$ cat src/rtl/bloom_rtt_filter_pkg.sv
// Shared definitions for the Bloom-style RTT filter: FSM state encoding,
// SRAM word field positions and the tuple signature fold.
package bloom_rtt_filter_pkg;

  localparam int VALID_BIT   = 35;
  localparam int SIG_HI      = 34;
  localparam int SIG_LO      = 32;
  localparam int TS_HI       = 31;
  localparam int SIG_WIDTH   = SIG_HI - SIG_LO + 1;
  localparam int TUPLE_WIDTH = 96;

  // One-hot state encoding, 9 states.
  typedef enum logic [8:0] {
    S_IDLE = 9'b0_0000_0001,
    S_INS0 = 9'b0_0000_0010,
    S_INS1 = 9'b0_0000_0100,
    S_RD0  = 9'b0_0000_1000,
    S_RD1  = 9'b0_0001_0000,
    S_WAIT = 9'b0_0010_0000,
    S_EVAL = 9'b0_0100_0000,
    S_CLR0 = 9'b0_1000_0000,
    S_CLR1 = 9'b1_0000_0000
  } state_e;

  // Fold the 96-bit tuple to 32 bits by XOR of its words, then fold the
  // low six bits of that down to a 3-bit signature.
  function automatic logic [SIG_WIDTH-1:0] sig_fold(input logic [TUPLE_WIDTH-1:0] tuple);
    logic [31:0] s;
    s = tuple[95:64] ^ tuple[63:32] ^ tuple[31:0];
    return s[2:0] ^ s[5:3];
  endfunction

endpackage

$ cat src/rtl/bloom_rtt_filter.sv
// Hash-indexed SRAM filter that matches ACKs against earlier data segments.
// Inserts write a timestamped, signed entry at two hash indices; queries read
// both indices and, when both agree with the request, emit an RTT sample and
// clear the entries.
//
// state | meaning
// IDLE  | ready for a request
// INS0  | writing entry to index 0
// INS1  | writing entry to index 1
// RD0   | reading index 0
// RD1   | reading index 1 (first word may return here)
// WAIT  | waiting for outstanding read data
// EVAL  | one-cycle hit/miss decision, rtt_valid pulse on hit
// CLR0  | clearing index 0 after a hit
// CLR1  | clearing index 1 after a hit
module bloom_rtt_filter
  import bloom_rtt_filter_pkg::*;
#(
  parameter int HASH_BITS       = 19,
  parameter int SRAM_DATA_WIDTH = 36,
  parameter int TS_WIDTH        = 32
) (
  input  logic                       clk,
  input  logic                       reset,
  input  logic                       bloom_wr,
  output logic                       bloom_rdy,
  input  logic [HASH_BITS-1:0]       index_0,
  input  logic [HASH_BITS-1:0]       index_1,
  input  logic [TUPLE_WIDTH-1:0]     wire_tuple,
  input  logic                       pkt_is_ack,
  output logic [HASH_BITS-1:0]       sram_addr,
  output logic [SRAM_DATA_WIDTH-1:0] sram_wr_data,
  output logic                       sram_wr_req,
  output logic                       sram_rd_req,
  input  logic                       sram_req_ack,
  input  logic [SRAM_DATA_WIDTH-1:0] sram_rd_data,
  input  logic                       sram_rd_vld,
  output logic                       rtt_valid,
  output logic [TS_WIDTH-1:0]        rtt_value,
  output logic [31:0]                num_inserts,
  output logic [31:0]                num_hits,
  output logic [31:0]                num_misses
);

  state_e                     state;
  logic [TS_WIDTH-1:0]        ts;
  logic [TS_WIDTH-1:0]        ts_req;
  logic [HASH_BITS-1:0]       idx0;
  logic [HASH_BITS-1:0]       idx1;
  logic [SIG_WIDTH-1:0]       sig;
  logic [SRAM_DATA_WIDTH-1:0] word0;
  logic [SRAM_DATA_WIDTH-1:0] word1;
  logic [1:0]                 fill;
  logic [SRAM_DATA_WIDTH-1:0] word0_n;
  logic [SRAM_DATA_WIDTH-1:0] word1_n;
  logic [1:0]                 fill_n;
  logic                       hit_n;

  // Free-running timestamp, one tick per clock.
  always_ff @(posedge clk) begin
    if (reset) ts <= '0;
    else       ts <= ts + 1'b1;
  end

  // Read-return capture: slot 0 then slot 1, only while reads are outstanding.
  always_comb begin
    word0_n = word0;
    word1_n = word1;
    fill_n  = fill;
    if ((state == S_RD1 || state == S_WAIT) && sram_rd_vld) begin
      if (fill == 2'd0) begin
        word0_n = sram_rd_data;
        fill_n  = 2'd1;
      end else if (fill == 2'd1) begin
        word1_n = sram_rd_data;
        fill_n  = 2'd2;
      end
    end
  end

  // Hit decision on the words as they stand after this cycle's capture, so
  // rtt_valid can be registered on entry to EVAL.
  assign hit_n = word0_n[VALID_BIT] && word1_n[VALID_BIT] &&
                 (word0_n[SIG_HI:SIG_LO] == sig) &&
                 (word1_n[SIG_HI:SIG_LO] == sig) &&
                 (word0_n[TS_HI:0] == word1_n[TS_HI:0]);

  // Sequencing FSM with registered SRAM requests, status and counters.
  always_ff @(posedge clk) begin
    if (reset) begin
      state        <= S_IDLE;
      bloom_rdy    <= 1'b0;
      sram_addr    <= '0;
      sram_wr_data <= '0;
      sram_wr_req  <= 1'b0;
      sram_rd_req  <= 1'b0;
      rtt_valid    <= 1'b0;
      rtt_value    <= '0;
      num_inserts  <= '0;
      num_hits     <= '0;
      num_misses   <= '0;
      ts_req       <= '0;
      idx0         <= '0;
      idx1         <= '0;
      sig          <= '0;
      word0        <= '0;
      word1        <= '0;
      fill         <= '0;
    end else begin
      rtt_valid <= 1'b0;
      word0     <= word0_n;
      word1     <= word1_n;
      fill      <= fill_n;
      unique case (state)
        S_IDLE: begin
          bloom_rdy <= 1'b1;
          fill      <= '0;
          if (bloom_wr && bloom_rdy) begin
            bloom_rdy <= 1'b0;
            idx0      <= index_0;
            idx1      <= index_1;
            ts_req    <= ts;
            sig       <= sig_fold(wire_tuple);
            sram_addr <= index_0;
            if (pkt_is_ack) begin
              state       <= S_RD0;
              sram_rd_req <= 1'b1;
            end else begin
              state        <= S_INS0;
              sram_wr_req  <= 1'b1;
              sram_wr_data <= {1'b1, sig_fold(wire_tuple), ts};
            end
          end
        end
        S_INS0: begin
          if (sram_req_ack) begin
            state     <= S_INS1;
            sram_addr <= idx1;
          end
        end
        S_INS1: begin
          if (sram_req_ack) begin
            state       <= S_IDLE;
            sram_wr_req <= 1'b0;
            bloom_rdy   <= 1'b1;
            num_inserts <= num_inserts + 32'd1;
          end
        end
        S_RD0: begin
          if (sram_req_ack) begin
            state     <= S_RD1;
            sram_addr <= idx1;
          end
        end
        S_RD1: begin
          if (sram_req_ack) begin
            state       <= S_WAIT;
            sram_rd_req <= 1'b0;
          end
        end
        S_WAIT: begin
          if (fill_n == 2'd2) begin
            state     <= S_EVAL;
            rtt_valid <= hit_n;
            if (hit_n) rtt_value <= ts_req - word0_n[TS_HI:0];
          end
        end
        S_EVAL: begin
          // rtt_valid is high in EVAL exactly when the lookup hit.
          if (rtt_valid) begin
            state        <= S_CLR0;
            num_hits     <= num_hits + 32'd1;
            sram_addr    <= idx0;
            sram_wr_data <= '0;
            sram_wr_req  <= 1'b1;
          end else begin
            state      <= S_IDLE;
            num_misses <= num_misses + 32'd1;
            bloom_rdy  <= 1'b1;
          end
        end
        S_CLR0: begin
          if (sram_req_ack) begin
            state     <= S_CLR1;
            sram_addr <= idx1;
          end
        end
        S_CLR1: begin
          if (sram_req_ack) begin
            state       <= S_IDLE;
            sram_wr_req <= 1'b0;
            bloom_rdy   <= 1'b1;
          end
        end
        default: begin
          state       <= S_IDLE;
          sram_wr_req <= 1'b0;
          sram_rd_req <= 1'b0;
          bloom_rdy   <= 1'b0;
        end
      endcase
    end
  end

endmodule

$ cat config.mk
export PLATFORM = asap7
export DESIGN_NAME = bloom_rtt_filter
export DESIGN_NICKNAME = d
export VERILOG_FILES = /design/src/rtl/bloom_rtt_filter_pkg.sv /design/src/rtl/bloom_rtt_filter.sv
export SDC_FILE = /design/constraint.sdc
export NUM_CORES = 1
export LEC_CHECK = 0
export CAP_MARGIN = 20
export CORE_MARGIN = 1
export CORE_UTILIZATION = 62
export CORNER = TC
export CTS_CLUSTER_SIZE = 30
export DETAILED_ROUTE_END_ITERATION = 6
export DONT_BUFFER_PORTS = 1
export PLACE_DENSITY = 0.8
export SYNTH_ARGS = -nofsm -noshare
export SYNTH_HDL_FRONTEND = slang
export SYNTH_SLANG_ARGS = --single-unit
$ cat constraint.sdc
# times in ps, capacitances in fF
create_clock -name clk -period 730 [get_ports clk]
set_input_delay 182.5 -clock clk [delete_from_list [all_inputs] [get_ports clk]]
set_output_delay 182.5 -clock clk [all_outputs]
set_load 1 [all_outputs]
---- Word level (Yosys, flattened, before mapping) ----
Index checks and enable logic that the tools add are counted.
storage, ports and cells
  register bits after elaboration ......... 375
  input port bits ......................... 176
  output and inout bits ................... 187
  logic and storage cells ................. 123
cells by class
  add/sub/neg operators ................... 5
  equality and inequality tests ........... 26
  mux-type cells .......................... 38
  bitwise gates (word level) .............. 8
  reduce and logical (&&, ||, !) cells .... 27
operators with widths
  cell                                                             count
  36-bit 2-to-1 mux                                                8
  32-bit by 1-bit adder with 32-bit output, second input constant  4
  36-bit one-hot mux with 2 select lines                           1
  9-bit one-hot mux with 8 select lines                            1
  9-bit 2-to-1 mux                                                 7
  19-bit 2-to-1 mux                                                3
  19-bit one-hot mux with 3 select lines                           1
  32-bit == test                                                   1
  32-bit subtractor                                                1
  2-bit != test, second input constant                             9
  4-bit AND reduction                                              3
  6-bit XOR                                                        2
  9-bit by 1-bit == test with 1-bit output, second input constant  1
  9-bit by 2-bit == test with 1-bit output, second input constant  1
  9-bit by 3-bit == test with 1-bit output, second input constant  1
  9-bit by 4-bit == test with 1-bit output, second input constant  1
  9-bit by 5-bit == test with 1-bit output, second input constant  1
  9-bit by 6-bit == test with 1-bit output, second input constant  1
  9-bit by 7-bit == test with 1-bit output, second input constant  1
  9-bit by 8-bit == test with 1-bit output, second input constant  1
  9-bit == test, second input constant                             1
  1-bit 2-to-1 mux                                                 9
  8-bit 2-to-1 mux                                                 1
  1-bit one-hot mux with 4 select lines                            2
  other kinds (22)                                                 42

---- Longest topological paths before layout ----
Gate-level depths: netlist of run 1.
  word-level depth ........................ 9
  depth in mapped cells ................... 19
  depth with buffers taken out ............ 16

---- Least setup slack after synthesis of run 1 ----
OpenSTA, ideal clock, no wires.
  kind .................................... in2reg
  start ................................... in sram_rd_vld
  end ..................................... reg rtt_value[24]
  setup time .............................. 20.1 ps
  arrival time ............................ 679.8 ps
  data required time ...................... 709.9 ps
  setup slack ............................. 30.1 ps
  stages .................................. 18
  path buffers ............................ 2
  path through ............................ AND3x1 > AND4x1 > BUFx2 > BUFx2 > NAND2x1 > AND3x1 > INVx1 > FAx1 > AO22x1 > OR3x1 > AO32x1 > AO211x2 > AO211x2 > OA21x2 > OA21x2 > OA21x2 > XNOR2x2 > AO21x1
on the way
  word-level cells in the longest chain between the ends .. 7
  elaborated cells on any way between the ends .. 14
  classes of those cells .................. 1 x add/sub; 4 x eq/ne; 3 x mux; 6 x reduce/logical
ends and longest elaborated chain
  item                                                                       RTL line                 source
  start: declaration                                                         bloom_rtt_filter.sv:37   input logic sram_rd_vld,
  1-bit logical AND (*)                                                      bloom_rtt_filter.sv:70   if ((state == S_RD1 || state == S_WAIT) && sram_rd_vld) begin
  parallel branches: the longest is 6 deep, another holds 32-bit subtractor  -
  end signal: assignment                                                     bloom_rtt_filter.sv:165  if (hit_n) rtt_value <= ts_req - word0_n[TS_HI:0];
  end: declaration                                                           bloom_rtt_filter.sv:39   output logic [TS_WIDTH-1:0] rtt_value,
Every way passes the cells marked *.
A chain may end at the register's enable or synchronous reset.

---- Worst setup path after layout of run 1 ----
  start ................................... reg state[1]
  end ..................................... reg rtt_value[21]
on the way
  word-level cells in the longest chain between the ends .. 9
  elaborated cells on any way between the ends .. 17
  classes of those cells .................. 1 x add/sub; 6 x eq/ne; 3 x mux; 7 x reduce/logical
ends and longest elaborated chain
  item                                                                       RTL line                 source
  start: declaration                                                         bloom_rtt_filter.sv:45   state_e state;
  start signal: assignment                                                   bloom_rtt_filter.sv:91   state <= S_IDLE;
  start signal: assignment                                                   bloom_rtt_filter.sv:126  state <= S_RD0;
  start signal: assignment                                                   bloom_rtt_filter.sv:129  state <= S_INS0;
  parallel branches: the longest is 9 deep, another holds 32-bit subtractor  -
Several ways; the timed one is not identified.

==> results.cfg, run 1 <==
[clock_tree]
cts_buffer_depth = 3
cts_hold_buf = 0
postCtsSetupBuffers = 0
clock-sinks = 375
cts_tree = built
cts_resized = 0
ctsRootBufferMaster = BUFx8
insertion_delay_ps = 103
clk_pin_slew_worst_paths_ps = 19
cts_inserted_buffers = 22
htreeDepth = 1

[finish]
nFillCells = 2421
final_nets = 2638
diodes = 0
area_delta_synth_final_pct = 2.547
drive_gt1_frac = 0.2676

[timing]
finalMaxSlewViolations = 0
setup_tns_ps = 0
tightest_slew_ps = 269.7
slew_headroom = 0.1572
post-route-period-util = 0.9192
fmax_ghz = 1.490
worst_slack_ps = 58.95
period_needed_ps = 671.0
setup_violations = 0
finalHoldViolCount = 0
rsz0062_at_grt = false
skew_ps = 15.94

[setup_path]
worstSetupStartpointType = flop
r2r-start = state[1]
rr_worst_depth = 13
rrSetupSlack_ps = 59
crit_buf_inv = 2
cp.depth = 13
cp_max_fo = 27
cp-startpoint = state[1]
cp_top_family = simple AND/OR/NAND/NOR gates
worst_path_largest_cell_delay_ps = 84
critPathRequiredTime_ps = 814
cp-endpoint = rtt_value[21]
cp.arrival_ps = 755
crit_slowest_cell = DFFHQNx1
r2r_end = rtt_value[21]
critPathKind = flop to flop
cp_cell_sequence = AND5x1, AND2x4, NAND2x1, BUFx6f, AOI21x1, XNOR2x2, OR5x1, OR4x1, OR4x1, NOR2x1, BUFx3, NAND2x1, OA211x2
crit_path_end_kind = flop

[placement]
pre_cts_ws_ps = 29.42
gp_congestion = 0.6628
hpwl_microns = 5565
port_buffers = 0

[pwr]
power_mw = 2.258
power.density_nw_per_um2 = 7121
vdd_drop_max_mv = 3.381
cellLeakagePower_nw = 315.3

[die]
dieArea_sq_um = 591.9
fp.coreArea_sq_um = 493.8
die_w_microns = 24.33
placementRows = 82
boundaryPins = 363
start_util = 0.6261
fp.dieH_microns = 24.33

[drt]
drt_iter0_drc = 684
antenna_left = 0
routedWlPerCell_microns = 2.817
drc = 0
drt_wl_total_microns = 7431
drtPass1Iterations = 4
vias = 22450
vias_per_cell = 8.512

[yosys]
synth_top_area_share = 0.3537
ys_types = 43
synth_top_cells_by_count = DFFHQNx1, INVx1, NAND2x1
yosys_register_bits = 375
yosysTopAreaCell = DFFHQNx1
yosysMostFrequentCell = DFFHQNx1
syn_nets = 2724
yosysWarnings = 1
synth_ff_type = DFFHQNx1
synthesis.area_sq_um = 309.2
synthTopCellsByArea = DFFHQNx1, INVx1, OA211x2
netlist_instances = 2547
async_flop_share = 0
yosysSeqAreaShare = 0.3537
syn_area_per_cell_sq_um = 0.1214

[job]
maxCapViolCount = 0

[global_route]
track_usage = 0.1454
grt_pass1_vias = 20380
grt_start_max_net_pins = 116
grt_first_pass_wirelength_microns = 11030
globalRoute.totalOverflow = 0

[hold_path]
worstHoldPathType = flop to flop

[run_status]
outcome = finished, final reports clean
## per-stage QoR
stage / cells / area, sq um / hold slack (ps) / utilization
2_1_floorplan: 2547 / 309.2 / 63.63 / -
3_3_place_gp: 2601 / 307.0 / 65.62 / 0.6218
3_5_place_dp: 2601 / 307.0 / 65.71 / 0.6218
4_1_cts: 2638 / 317.0 / 64.72 / 0.6421
5_1_grt: 2638 / 317.0 / 66.83 / 0.6421
6_report: 2638 / 317.0 / 66.17 / 0.6421
## worst min path at each step
stage	start	end	slack [ps]	cells after the start
floorplan	sram_wr_req	sram_wr_req	64	2
global placement	sram_wr_req	sram_wr_req	66	2
detailed placement	sram_wr_req	sram_wr_req	66	2
CTS	ts[25]	ts[26]	65	2
global route	ts[25]	ts[26]	67	2
finish	ts[25]	ts[26]	66	2
## layout by cell type (no fill, tap or decap), types with 29 or more instances in the layout
| cell | synthesis | layout |
|---|---|---|
| AO21x1 | 164 | 164 |
| INVx1 | 370 | 369 |
| NOR2x1 | 125 | 125 |
| AO22x1 | 60 | 60 |
| OR3x1 | 141 | 141 |
| OA211x2 | 128 | 128 |
| AND2x2 | 130 | 130 |
| OR4x1 | 53 | 53 |
| XNOR2x2 | 90 | 90 |
| OR2x2 | 71 | 71 |
| NAND2x1 | 168 | 168 |
| OA21x2 | 114 | 114 |
| OAI21x1 | 51 | 51 |
| OR5x1 | 29 | 29 |
| DFFHQNx1 | 375 | 375 |
| AND3x1 | 156 | 156 |
## worst reg2reg max path: cells and delay by family, from the launching register on
family / cells / stage delay, ps
flip-flops: 1 / 84
AO/OA/AOI/OAI: 2 / 65
AND/OR/NAND/NOR: 8 / 385
XOR/XNOR: 1 / 42
buffers and inverters: 2 / 84
## registers in the layout (all words and copies together), names as in the netlist
register	count
sram_addr	19
word1	36
num_misses	32
ts_req	32
state	9
fill	2
sram_wr_data	36
bloom_rdy	1
word0	36
idx1	19
sig	3
ts	32
sram_rd_req	1
rtt_value	32
rtt_valid	1
num_hits	32
idx0	19
num_inserts	32
sram_wr_req	1
## cell families (layout without fill, tap and decap cells)
group / count (synthesis) / count (layout) / synth area share
buffers and inverters: 512 / 439 / 0.08588
and+or+nand+nor: 945 / 945 / 0.2830
DFF: 375 / 375 / 0.3537
xor gates and xnor gates: 106 / 106 / 0.05503
adders and majority gates: 22 / 22 / 0.009573
AOI/OAI and AO/OA: 587 / 587 / 0.2128
## power by group
group	leakage, nW	switching (mW)	total [mW]	internal [mW]
logic	218	0.514	1.03	0.511
clock network	15.2	0.230	0.496	0.266
registers	82.4	0.0395	0.736	0.697
## final cells by class
cell class / count / area, sq um / share of cell area
Clock inverter: 6 / 1.181 / 0.003725
Inverter: 370 / 16.23 / 0.05118
Tap cell: 164 / 4.782 / 0.01508
Clock buffer: 31 / 8.850 / 0.02791
Sequential cell: 375 / 109.4 / 0.3449
Timing Repair Buffer: 32 / 3.383 / 0.01067
Multi-Input combinational cell: 1660 / 173.3 / 0.5465
## metal layers
layer / GRT usage / routed length (microns)
M2: 0.3059 / 2383
M3: 0.2963 / 3529
M4: 0.06133 / 1083
M5: 0.04839 / 433
M6: 0 / 2
M7: 0 / 0
Power figures use the tool's default switching activity.
==> inputs of run 2 (changes only) <==
- ABC_AREA: not set -> 1
==> run 2 against run 1 <==
Against the previous run:
- combinational power increased by 12%
- hold slack got worse by 11 ps
- register-to-register slack improved by 9.8 ps
- sequential power decreased by 3.1%
- total power increased by 4.4%
- synthesized cell count increased by 34%
- setup slack improved by 9.8 ps
==> results.cfg, run 2 <==
[placement]
pre_cts_ws_ps = 47.40
gp_congestion = 0.6546
hpwl_microns = 7041
port_buffers = 0

[clock_tree]
ctsRootBufferMaster = BUFx8
cts_buffer_depth = 3
clock-sinks = 375
insertion_delay_ps = 98
cts_tree = built
cts_hold_buf = 0
clk_pin_slew_worst_paths_ps = 18
postCtsSetupBuffers = 0
cts_inserted_buffers = 23
cts_resized = 0
htreeDepth = 1

[die]
start_util = 0.6293
fp.dieH_microns = 26.86
placementRows = 91
fp.coreArea_sq_um = 609.0
dieArea_sq_um = 721.5
die_w_microns = 26.86
boundaryPins = 363

[drt]
wl_m4_microns = 1229
route.m3.wl_microns = 4501
antenna_left = 0
routedWlPerCell_microns = 2.548
drt_wl_total_microns = 8961
drc = 0
drtPass1Iterations = 4
drt_iter0_drc = 564
vias = 27850
m2Wirelength_microns = 2868
vias_per_cell = 7.919

[setup_path]
r2r-start = state[6]
cp.arrival_ps = 742
crit_path_end_kind = flop
rr_worst_depth = 15
cp_common_cell = NAND2x1
r2r_end = rtt_value[12]
rrSetupSlack_ps = 69
worstSetupStartpointType = flop
cp_max_fo = 24
crit_slowest_cell = NOR2x2
cp_top_family = simple AND/OR/NAND/NOR gates
cp-startpoint = state[6]
critPathKind = flop to flop
cp-endpoint = rtt_value[12]
cp_cell_sequence = AND2x2, NAND2x1, AOI211x1, NAND2x2, NOR2x2, NAND2x1, NAND3x1, INVx1, NOR2x1, NAND2x1, NOR2x1, NAND2x1, NOR3x1, NAND2x1, AOI21x1
cp.depth = 15
crit_buf_inv = 1
worst_path_largest_cell_delay_ps = 84
critPathRequiredTime_ps = 811

[timing]
rsz0062_at_grt = false
setup_violations = 0
finalMaxSlewViolations = 0
holdWs_ps = 55.04
setup_tns_ps = 0
worst_slack_ps = 68.76
tightest_slew_ps = 256.8
fmax_ghz = 1.512
post-route-period-util = 0.9058
finalHoldViolCount = 0
skew_ps = 10.15
period_needed_ps = 661.2
slew_headroom = 0.1976

[job]
maxCapViolCount = 0

[yosys]
async_flop_share = 0
syn_nets = 3580
netlist_instances = 3403
yosysMostFrequentCell = INVx1
ys_types = 39
yosys_register_bits = 375
yosysSeqAreaShare = 0.2853
synth_top_area_share = 0.2853
synth_top_cells_by_count = INVx1, NOR2x1, NAND2x1
yosysWarnings = 1
synthesis.area_sq_um = 383.2
synthTopCellsByArea = DFFHQNx1, NOR2x1, NAND2x1
synth_ff_type = DFFHQNx1
syn_area_per_cell_sq_um = 0.1126
yosysTopAreaCell = DFFHQNx1

[global_route]
globalRoute.totalOverflow = 0
grt_first_pass_wirelength_microns = 13610
grt_pass1_vias = 25600
track_usage = 0.1448
grt_start_max_net_pins = 101

[hold_path]
worstHoldPathType = flop to flop

[finish]
drive_gt1_frac = 0.1199
diodes = 0
layout_commonest_cell = INVx1
area_delta_synth_final_pct = 2.047
mostFrequentLayoutCells = INVx1, NOR2x1, NAND2x1
top_regs = sram_wr_data (36), word0 (36), word1 (36)
final_nets = 3495

[pwr]
cellLeakagePower_nw = 372.3
vdd_drop_max_mv = 3.913
power.density_nw_per_um2 = 6029

[run_status]
outcome = finished, final reports clean
[run 2: changes by cell type after synthesis, sizes merged, moves of 87 or more]
| cell | delta |
|---|---|
| AOI21 | +297 |
| NAND2 | +263 |
| OAI21 | +168 |
| NOR2 | +344 |
| XNOR2 | -87 |
| INV | +245 |
[run 2: where the power goes]
group | switching (mW) | internal (mW)
clock | 0.232 | 0.262
sequential | 0.0293 | 0.684
combinational | 0.728 | 0.422
[run 2: layout make-up]
cell class                 count  area, sq um
multi-input combinational   2268        235.3
fill                        3073        217.9
sequential                   375        109.4
inverter                     615        26.99
clock buffer                  34        8.894
tap                          182        5.307
timing repair buffer          35        3.878
clock inverter                 8        1.283
[run 2: worst min-delay path by stage]
| stage | start | endpoint | slack (ps) | cells after the start |
|---|---|---|---|---|
| finish | num_inserts[29] | num_inserts[29] | 55 | 1 |
| global placement | num_inserts[29] | num_inserts[29] | 53 | 1 |
| detailed placement | num_inserts[29] | num_inserts[29] | 56 | 1 |
| floorplan | num_inserts[29] | num_inserts[29] | 51 | 1 |
| CTS | num_inserts[29] | num_inserts[29] | 56 | 1 |
| global route | num_inserts[29] | num_inserts[29] | 58 | 1 |
[run 2: cells by family (layout without fill, tap and decap cells)]
group,Yosys count,after routing,synth area share
AOI/OAI and AO/OA,836,836,0.2457
xor gates and xnor gates,48,48,0.02013
and+or+nand+nor,1381,1381,0.3471
DFF,375,375,0.2853
buffers and inverters,760,692,0.1006
adders and majority gates,3,3,0.001217
[run 2: stage by stage]
stage	cell area [sq um]	utilization	instances	power, mW
after detailed placement	380.9	0.6254	3475	1.875
after global routing	391.1	0.6422	3517	2.430
final	391.1	0.6422	3517	2.358
after CTS	391.1	0.6422	3517	2.353
after global placement	380.9	0.6254	3475	1.858
after floorplan	383.2	-	3403	1.767
[run 2: layer usage]
layer  vias to the layer above  track usage  part of all wire
M1                       10750            -                 -
M2                       14830       0.3011              0.32
M3                        1927       0.3088              0.50
M4                         326      0.05985              0.14
M5                           8      0.03305             0.039
M6                           6            0                 0
M7                           -            0            0.0012
==> inputs of run 3 (changes only) <==
- CORE_MARGIN: 1 -> not set
- REMOVE_ABC_BUFFERS: not set -> 1
==> run 3 against run 2 <==
Against the previous run:
- sequential power about the same
- global-route usage down 0.49 points
- wire length down 3.2%
==> results.cfg, run 3 (synthesis gave the netlist of run 2 again) <==
[run_status]
outcome = finished, final reports clean

[die]
dieArea_sq_um = 721.5
boundaryPins = 363
placementRows = 91
fp.dieH_microns = 26.86
die_w_microns = 26.86
start_util = 0.6293
fp.coreArea_sq_um = 609.0

[setup_path]
cp-startpoint = state[6]
critPathKind = flop to flop
crit_path_end_kind = flop
rr_worst_depth = 15
cp-endpoint = rtt_value[16]
rrSetupSlack_ps = 71
r2r-start = state[6]
cp_max_fo = 25
worstSetupStartpointType = flop
critPathRequiredTime_ps = 813
r2r_end = rtt_value[16]
cp.arrival_ps = 742

[drt]
vias = 27760
antenna_left = 0
routedWlPerCell_microns = 2.471
drt_iter0_drc = 526
drc = 0
vias_per_cell = 7.908
drt_wl_total_microns = 8675
drtPass1Iterations = 4

[clock_tree]
clock-sinks = 375
htreeDepth = 1
clk_pin_slew_worst_paths_ps = 18
ctsRootBufferMaster = BUFx8
cts_hold_buf = 0
cts_inserted_buffers = 22
cts_resized = 0
insertion_delay_ps = 100
postCtsSetupBuffers = 0
cts_tree = built
cts_buffer_depth = 3

[finish]
top_regs = sram_wr_data (36), word0 (36), word1 (36)
drive_gt1_frac = 0.1184
layout_commonest_cell = INVx1
final_nets = 3495
diodes = 0
area_delta_synth_final_pct = 1.819
nFillCells = 3206
mostFrequentLayoutCells = INVx1, NOR2x1, NAND2x1
fin_area_sq_um = 390.2

[timing]
fmax_ghz = 1.517
worst_slack_ps = 70.94
setup_violations = 0
slew_headroom = 0.07201
skew_ps = 10.72
rsz0062_at_grt = false
post-route-period-util = 0.9028
setup_tns_ps = 0
period_needed_ps = 659.1
finalMaxSlewViolations = 0
finalHoldViolCount = 0
tightest_slew_ps = 297.0

[placement]
pre_cts_ws_ps = 40.79
hpwl_microns = 6768
port_buffers = 0
placed_area_sq_um = 380.6
gp_congestion = 0.6229

[global_route]
grt_first_pass_wirelength_microns = 13210
track_usage = 0.1399
globalRoute.totalOverflow = 0
grt_pass1_vias = 25420
grt_start_max_net_pins = 101

[pwr]
vdd_drop_max_mv = 3.225
power_mw = 2.348
power.density_nw_per_um2 = 6018
cellLeakagePower_nw = 371.4

[hold_path]
worstHoldPathType = flop to flop

[job]
maxCapViolCount = 0
==> run 3: cell count changes in the layout (fill, tap and decap cells not counted), sizes merged <==
cell     change
INV          -3
BUF          -2
CKINVDC      -1
==> run 3: worst min-delay path by stage <==
stage | start | endpoint | slack, ps | depth (start not counted)
floorplan | num_inserts[29] | num_inserts[29] | 51 | 1
global placement | num_inserts[29] | num_inserts[29] | 53 | 1
detailed placement | num_inserts[29] | num_inserts[29] | 56 | 1
CTS | num_inserts[29] | num_inserts[29] | 56 | 1
global route | num_inserts[29] | num_inserts[29] | 58 | 1
finish | num_inserts[29] | num_inserts[29] | 55 | 1
==> run 3: critical path, stage by stage (launching register included) <==
cell and delay (ps):
DFFHQNx1 68, AND2x2 37, NAND2x1 27, AOI211x1 84
NAND2x2 41, NOR2x2 65, NAND2x1 57, NAND3x1 34
INVx1 20, NOR2x1 14, NAND2x1 17, NOR2x1 13
NAND2x1 15, NOR3x1 25, NAND2x1 76, AOI21x1 27
==> run 3: layout make-up <==
| class | count | area, sq um | area share |
|---|---|---|---|
| tap | 182 | 5.307 | 0.01360 |
| clock inverter | 4 | 0.6707 | 0.001719 |
| multi-input combinational | 2268 | 235.3 | 0.6031 |
| timing repair buffer | 36 | 3.616 | 0.009267 |
| inverter | 615 | 26.99 | 0.06917 |
| clock buffer | 31 | 8.894 | 0.02279 |
| sequential | 375 | 109.4 | 0.2803 |
==> run 3: metal layers <==
metal	GRT usage	up-vias	wire, microns
M7	0.0006914	-	6
M6	0	4	10
M5	0.03756	8	390
M4	0.04926	307	1165
M3	0.2930	1876	4267
M2	0.2998	14820	2834
M1	-	10750	-
==> run 3: per-stage QoR <==
step	cells	hold WS [ps]	utilization
after global routing	3511	57.84	0.6407
after global placement	3476	53.14	0.6250
final	3511	55.38	0.6407
after CTS	3511	55.56	0.6407
after floorplan	3258	51.37	-
after detailed placement	3476	55.56	0.6250
==> run 3: where the power goes <==
part | internal, mW | total [mW] | leakage [nW] | switching (mW)
clock network | 0.263 | 0.489 | 14.6 | 0.226
logic | 0.421 | 1.15 | 274 | 0.725
registers | 0.684 | 0.713 | 82.4 | 0.0290
